`config.mk`:
```
export PLATFORM = asap7
export DESIGN_NAME = wb_arbiter_flat
export DESIGN_NICKNAME = d
export VERILOG_FILES = /design/src/rtl/wb_arbiter_if.sv /design/src/rtl/wb_arbiter.sv /design/src/flat_wrapper.sv
export SDC_FILE = /design/constraint.sdc
export NUM_CORES = 1
export LEC_CHECK = 0
export ABC_AREA = 1
export ABC_CLOCK_PERIOD_IN_PS = 250
export BUFFER_PORTS_ARGS = -buffer_cell BUFx3_ASAP7_75t_R
export CAP_MARGIN = 0
export CORE_MARGIN = 2
export CORE_UTILIZATION = 54
export CORNER = TC
export DETAILED_ROUTE_END_ITERATION = 12
export GPL_TIMING_DRIVEN = 0
export PLACE_DENSITY_LB_ADDON = 0.2
export SYNTH_ARGS = -nofsm -noshare
export SYNTH_HDL_FRONTEND = slang
export SYNTH_SLANG_ARGS = --single-unit
export TNS_END_PERCENT = 50
```
`constraint.sdc`:
```
# times in ps, capacitances in fF
create_clock -name clk -period 250 [get_ports clk]
set_input_delay 37.5 -clock clk [delete_from_list [all_inputs] [get_ports clk]]
set_output_delay 37.5 -clock clk [all_outputs]
set_load 3 [all_outputs]
```
`src/rtl/wb_arbiter_if.sv`:
```
// Bus bundle for the write-back arbiter: ALU/load inputs, register-file
// write port, decode read addresses and the stall/occupancy outputs.
interface wb_arbiter_if #(
    parameter int AW = 2
);
    logic        AluValid;
    logic [4:0]  AluReg;
    logic [31:0] AluData;
    logic        LdIssue;
    logic [4:0]  LdIssueReg;
    logic        LdValid;
    logic [4:0]  LdReg;
    logic [31:0] LdData;
    logic        LdReady;
    logic [4:0]  ReadReg1;
    logic [4:0]  ReadReg2;
    logic        Stall;
    logic        RegWrite;
    logic [4:0]  WriteReg;
    logic [31:0] WriteData;
    logic [AW:0] BufCount;

    modport slave (
        input  AluValid, AluReg, AluData, LdIssue, LdIssueReg,
               LdValid, LdReg, LdData, ReadReg1, ReadReg2,
        output LdReady, Stall, RegWrite, WriteReg, WriteData, BufCount
    );

    modport master (
        output AluValid, AluReg, AluData, LdIssue, LdIssueReg,
               LdValid, LdReg, LdData, ReadReg1, ReadReg2,
        input  LdReady, Stall, RegWrite, WriteReg, WriteData, BufCount
    );
endinterface

```
`src/rtl/wb_arbiter.sv`:
```
// Write-back arbiter: owns the register-file write port, gives ALU results
// priority and queues load returns in a DEPTH-entry FIFO. A 32-bit busy
// scoreboard of outstanding loads drives the decode Stall.
// Optional: define WB_LOAD_BYPASS_EN to let a load returning into an empty
// FIFO with no ALU traffic go straight to the write port (one cycle sooner).
module wb_arbiter #(
    parameter int DEPTH = 4,
    parameter int AW    = 2
) (
    input  logic          clk,
    input  logic          reset,
    wb_arbiter_if.slave   bus
);
    typedef struct packed {
        logic [4:0]  rd;
        logic [31:0] data;
    } ld_ent_t;

    ld_ent_t      mem [DEPTH];
    ld_ent_t      head;
    logic [AW-1:0] rd_ptr, wr_ptr;
    logic [AW:0]  count;
    logic [31:0]  busy;
    logic [31:0]  clr_mask, set_mask;
    logic         empty, push, pop, byp;

    assign empty        = (count == '0);
    assign bus.LdReady  = (count < (AW+1)'(DEPTH));
    assign bus.BufCount = count;
    assign head         = mem[rd_ptr];

`ifdef WB_LOAD_BYPASS_EN
    assign byp = bus.LdValid & bus.LdReady & empty & ~bus.AluValid;
`else
    assign byp = 1'b0;
`endif

    // A bypassed load never enters the FIFO; LdValid while full is dropped.
    assign push = bus.LdValid & bus.LdReady & ~byp;
    assign pop  = ~bus.AluValid & ~empty;

    // Reg 0 is never tracked, so it can never stall decode.
    assign bus.Stall = ((bus.ReadReg1 != 5'd0) & busy[bus.ReadReg1])
                     | ((bus.ReadReg2 != 5'd0) & busy[bus.ReadReg2]);

    // FIFO storage needs no reset; validity is carried by count.
    always_ff @(posedge clk) begin
        if (push) mem[wr_ptr] <= '{rd: bus.LdReg, data: bus.LdData};
    end

    // FIFO pointers and occupancy; pointers wrap naturally at DEPTH.
    always_ff @(posedge clk or negedge reset) begin
        if (!reset) begin
            rd_ptr <= '0;
            wr_ptr <= '0;
            count  <= '0;
        end else begin
            if (push) wr_ptr <= wr_ptr + 1'b1;
            if (pop)  rd_ptr <= rd_ptr + 1'b1;
            case ({push, pop})
                2'b10:   count <= count + 1'b1;
                2'b01:   count <= count - 1'b1;
                default: count <= count;
            endcase
        end
    end

    // Scoreboard masks: a load leaving for the write port clears its bit,
    // a new issue sets one; set is applied last so it wins on a collision.
    always_comb begin
        clr_mask = '0;
        set_mask = '0;
        if (pop)      clr_mask[head.rd]   = 1'b1;
        else if (byp) clr_mask[bus.LdReg] = 1'b1;
        if (bus.LdIssue && bus.LdIssueReg != 5'd0) set_mask[bus.LdIssueReg] = 1'b1;
    end

    // Busy register for pending loads.
    always_ff @(posedge clk or negedge reset) begin
        if (!reset) busy <= '0;
        else        busy <= (busy & ~clr_mask) | set_mask;
    end

    // Registered write port: ALU first, then FIFO head (or bypassed load).
    // Address/data hold when idle; writes to reg 0 are suppressed.
    always_ff @(posedge clk or negedge reset) begin
        if (!reset) begin
            bus.RegWrite  <= 1'b0;
            bus.WriteReg  <= '0;
            bus.WriteData <= '0;
        end else if (bus.AluValid) begin
            bus.RegWrite  <= (bus.AluReg != 5'd0);
            bus.WriteReg  <= bus.AluReg;
            bus.WriteData <= bus.AluData;
        end else if (pop) begin
            bus.RegWrite  <= (head.rd != 5'd0);
            bus.WriteReg  <= head.rd;
            bus.WriteData <= head.data;
        end else if (byp) begin
            bus.RegWrite  <= (bus.LdReg != 5'd0);
            bus.WriteReg  <= bus.LdReg;
            bus.WriteData <= bus.LdData;
        end else begin
            bus.RegWrite  <= 1'b0;
        end
    end
endmodule
```
`src/flat_wrapper.sv`:
```
// flat-port wrapper written by rule: the top's interface ports become plain ports
module wb_arbiter_flat 
#(
    parameter int DEPTH = 4,
    parameter int AW    = 2
)
  (clk, reset, bus_AluValid, bus_AluReg, bus_AluData, bus_LdIssue, bus_LdIssueReg, bus_LdValid, bus_LdReg, bus_LdData, bus_ReadReg1, bus_ReadReg2, bus_LdReady, bus_Stall, bus_RegWrite, bus_WriteReg, bus_WriteData, bus_BufCount);
  wb_arbiter_if #(.AW(AW)) bus_i ();
  input  logic clk;
  input  logic reset;
  input wire logic [$bits(bus_i.AluValid)-1:0] bus_AluValid;
  input wire logic [$bits(bus_i.AluReg)-1:0] bus_AluReg;
  input wire logic [$bits(bus_i.AluData)-1:0] bus_AluData;
  input wire logic [$bits(bus_i.LdIssue)-1:0] bus_LdIssue;
  input wire logic [$bits(bus_i.LdIssueReg)-1:0] bus_LdIssueReg;
  input wire logic [$bits(bus_i.LdValid)-1:0] bus_LdValid;
  input wire logic [$bits(bus_i.LdReg)-1:0] bus_LdReg;
  input wire logic [$bits(bus_i.LdData)-1:0] bus_LdData;
  input wire logic [$bits(bus_i.ReadReg1)-1:0] bus_ReadReg1;
  input wire logic [$bits(bus_i.ReadReg2)-1:0] bus_ReadReg2;
  output wire logic [$bits(bus_i.LdReady)-1:0] bus_LdReady;
  output wire logic [$bits(bus_i.Stall)-1:0] bus_Stall;
  output wire logic [$bits(bus_i.RegWrite)-1:0] bus_RegWrite;
  output wire logic [$bits(bus_i.WriteReg)-1:0] bus_WriteReg;
  output wire logic [$bits(bus_i.WriteData)-1:0] bus_WriteData;
  output wire logic [$bits(bus_i.BufCount)-1:0] bus_BufCount;
  assign bus_i.AluValid = bus_AluValid;
  assign bus_i.AluReg = bus_AluReg;
  assign bus_i.AluData = bus_AluData;
  assign bus_i.LdIssue = bus_LdIssue;
  assign bus_i.LdIssueReg = bus_LdIssueReg;
  assign bus_i.LdValid = bus_LdValid;
  assign bus_i.LdReg = bus_LdReg;
  assign bus_i.LdData = bus_LdData;
  assign bus_i.ReadReg1 = bus_ReadReg1;
  assign bus_i.ReadReg2 = bus_ReadReg2;
  assign bus_LdReady = bus_i.LdReady;
  assign bus_Stall = bus_i.Stall;
  assign bus_RegWrite = bus_i.RegWrite;
  assign bus_WriteReg = bus_i.WriteReg;
  assign bus_WriteData = bus_i.WriteData;
  assign bus_BufCount = bus_i.BufCount;
  wb_arbiter #(.DEPTH(DEPTH), .AW(AW)) u_core (.clk(clk), .reset(reset), .bus(bus_i));
endmodule
```
==> flow_metrics.tcl <==
set metrics [dict create \
    status "finished with violations" \
    violations "hold timing, setup timing" \
    netlist_area_um2 167.8 \
    synth_top_area_cell "DFFHQNx1" \
    core_area_um2 303.3 \
    area_delta_synth_final_pct 36.36 \
    grt_usage 0.1084 \
    cts.path.max_buffers 3 \
    clock-root-buffer "BUFx4" \
    final_cell_area_um2 228.9 \
    dp_hpwl_mm 2.859 \
    drv_cap 0 \
    drt-initial-drc-count 264 \
    placed_cell_area_um2 189.1 \
    first_pass_iters 4 \
    seq_area_frac_synth 0.4310 \
    ir_drop_v 0.01008 \
    worstPathRequired_ps 213 \
    nNetsFinal 1885 \
    wl_m4_um 406 \
    setup_viol 173 \
    finClkSkew_ps 8.520 \
    p_leak_nw 198.6 \
    die_h_um 21.63 \
    ioPinCount 137 \
    place.gp.congestion 0.5675 \
    cp_max_fo 3 \
    crit_buf_inv 1 \
    crit_type "reg2out" \
    drc 0 \
    min_path_type "in2async" \
    arrival_ps 303 \
    critical_path.top_delay_family "flip-flops" \
    synth.area.top_cells "DFFHQNx1 26%, DFFASRHQNx1 17%, NAND2x1 9.7%, AO21x1 9.4%, OA21x2 8.7%" \
    r2r_start "u_core.rd_ptr[1]$_DFFE_PN0P_" \
    grt_pass1_wl_mm 6.565 \
    mostFrequentLayoutCells "287 x BUFx2, 179 x AO21x1, 174 x BUFx3" \
    m2Wirelength_mm 1.579 \
    antenna_left 0 \
    critical_path.startpoint "u_core.busy[26]$_DFF_PN0_" \
    grt_pass1_vias 12389 \
    slowest_delay_ps 71 \
    grt_start_max_net_pins 78 \
    tns_ps -2006 \
    die_area_um2 467.9 \
    ys_ff_latch 225 \
    fin_hold_ws_ps -2.267 \
    cts.sinks 225 \
    die_w_um 21.63 \
    via_per_inst 7.066 \
    synth_top_area_share 0.2571 \
    rows 64 \
    slew_violations 0 \
    synth_cell_type_count 36 \
    io_buffers 132 \
    mostFrequentLayoutCell "BUFx2" \
    overflow 0 \
    routedWlPerCell_um 2.271 \
    rsz0062_at_grt "true" \
    period_minus_slack_ps 340.7 \
    htreeDepth 1 \
    syn_inst 1237 \
    drive_gt1_frac 0.4445 \
    ys_warn_count 1 \
    insertion_delay_ps 100 \
    vias 13701 \
    start_util 0.5535 \
    tritoncts "built" \
    finalWorstSetupSlack_ps -90.67 \
    worstPathCellList "NAND2x1, AOI21x1, AOI21x1, NAND2x1, AOI21x1, NOR2x1, NAND2x1, BUFx3" \
    diodes 0 \
    hold_violations 1 \
    cp_slowest_cell "DFFASRHQNx1" \
    dr_wl_m3_mm 2.246 \
    numCtsBuffers 27 \
    fmax_ghz 2.935 \
    startpoint_type "register" \
    postSynthAreaPerCell_um2 0.1357 \
    fin_util 0.7547 \
    slew_headroom 0.06552 \
    powerDensity_nw_per_um2 30300 \
    finalWirelength_mm 4.403 \
    finalCritPeriodShare 1.363 \
    endpoint_kind "primary output" \
    path_clk_slew_ps 16 \
    worst_slew_pin_slew_ps 299.0 \
]
routing by layer:
layer	track usage	share of wire
M7	0	0
M6	0	0
M5	0.02533	0.039
M4	0.02032	0.092
M3	0.2312	0.51
M2	0.2472	0.36
final timing paths:
check	endpoint	slack, ps	cells after the start
max in group asynchronous	u_core.busy[0]$_DFF_PN0_	163	4
setup reg to reg	u_core.busy[30]$_DFF_PN0_	-38	8
hold / removal	u_core.busy[2]$_DFF_PN0_	-2	3
hold reg to reg	u_core.bus.WriteData[29]$_DFFE_PN0P_	58	1
min in group clk	u_core.busy[27]$_DFF_PN0_	3	5
setup / recovery	bus_Stall	-91	8
flip-flops by register name, summed over array words and instances (netlist names):
name	count
u_core.wr_ptr	2
u_core.bus.WriteReg	5
u_core.busy	32
u_core.bus.RegWrite	1
u_core.bus.WriteData	32
u_core.rd_ptr	2
u_core.mem	148
u_core.bus.BufCount	3
worst reg2reg max path, stage by stage, from the launching register on:
cell	delay (ps)
DFFASRHQNx1	75
INVx4	23
BUFx12f	24
NOR2x2	10
OAI22x1	30
NOR2x2	28
NAND2x2	39
NOR2x1	24
OAI21x1	15
layout make-up:
| class | instances | area (um2) |
|---|---|---|
| inverter | 100 | 4.651 |
| clock buffer | 47 | 6.780 |
| sequential | 225 | 72.35 |
| clock inverter | 2 | 0.1895 |
| tie | 77 | 3.368 |
| fill | 1404 | 74.39 |
| buffer | 82 | 12.96 |
| tap | 128 | 3.732 |
| timing repair buffer | 450 | 38.77 |
| multi-input combinational | 828 | 86.08 |
logic make-up (layout without fill, tap and decap cells):
| kind of cell | after synthesis | count (layout) | synth area share |
|---|---|---|---|
| AO/OA/AOI/OAI | 516 | 516 | 0.3224 |
| XOR/XNOR | 5 | 5 | 0.004778 |
| buffers and inverters | 183 | 681 | 0.07297 |
| flip-flops | 225 | 225 | 0.4310 |
| other | 1 | 77 | 0.0002606 |
| AND/OR/NAND/NOR | 307 | 307 | 0.1685 |
synth_stat cells, drive strengths merged:
| cell type | count |
|---|---|
| AND4 | 5 |
| NAND2 | 192 |
| AND3 | 7 |
| INV | 100 |
| AO221 | 4 |
| TIEHI | 1 |
| BUF | 83 |
| OR4 | 5 |
| OR5 | 1 |
| DFFHQN | 148 |
| AOI21 | 78 |
| XOR2 | 5 |
| OA21 | 143 |
| NOR2 | 71 |
| AND2 | 7 |
| AO21 | 180 |
| NAND3 | 5 |
| OR3 | 13 |
| OAI22 | 6 |
| DFFASRHQN | 77 |
| OAI21 | 71 |
| AOI22 | 33 |
| AO22 | 1 |
| OR2 | 1 |
where the power goes:
part,switching [mW],internal (mW)
Sequential,0.410,1.95
Combinational,1.76,1.93
Clock,0.386,0.500
Total,2.55,4.38
per-stage QoR:
step           instances  setup slack, ps  power [mW]  hold slack, ps
2_1_floorplan       1313           -22.09       4.838           16.34
3_3_place_gp        1573           -43.17       5.337           58.01
3_5_place_dp        1573           -44.46       5.369           57.96
4_1_cts             1902           -91.64       6.701         0.02548
5_1_grt             1939           -102.8       7.142          0.2682
6_report            1939           -90.67       6.936          -2.267
what timing repair did:
action / 4_1_cts / 5_1_grt
gates resized for setup: 77 / 86
pin swaps: 57 / 44
hold endpoints to repair: 297 / 5
hold buffers: 242 / 5
setup buffers: 34 / 17
setup endpoints to repair: 212 / 221
cloned: 5 / 15
No activity file was read; power rests on OpenSTA's default activity.
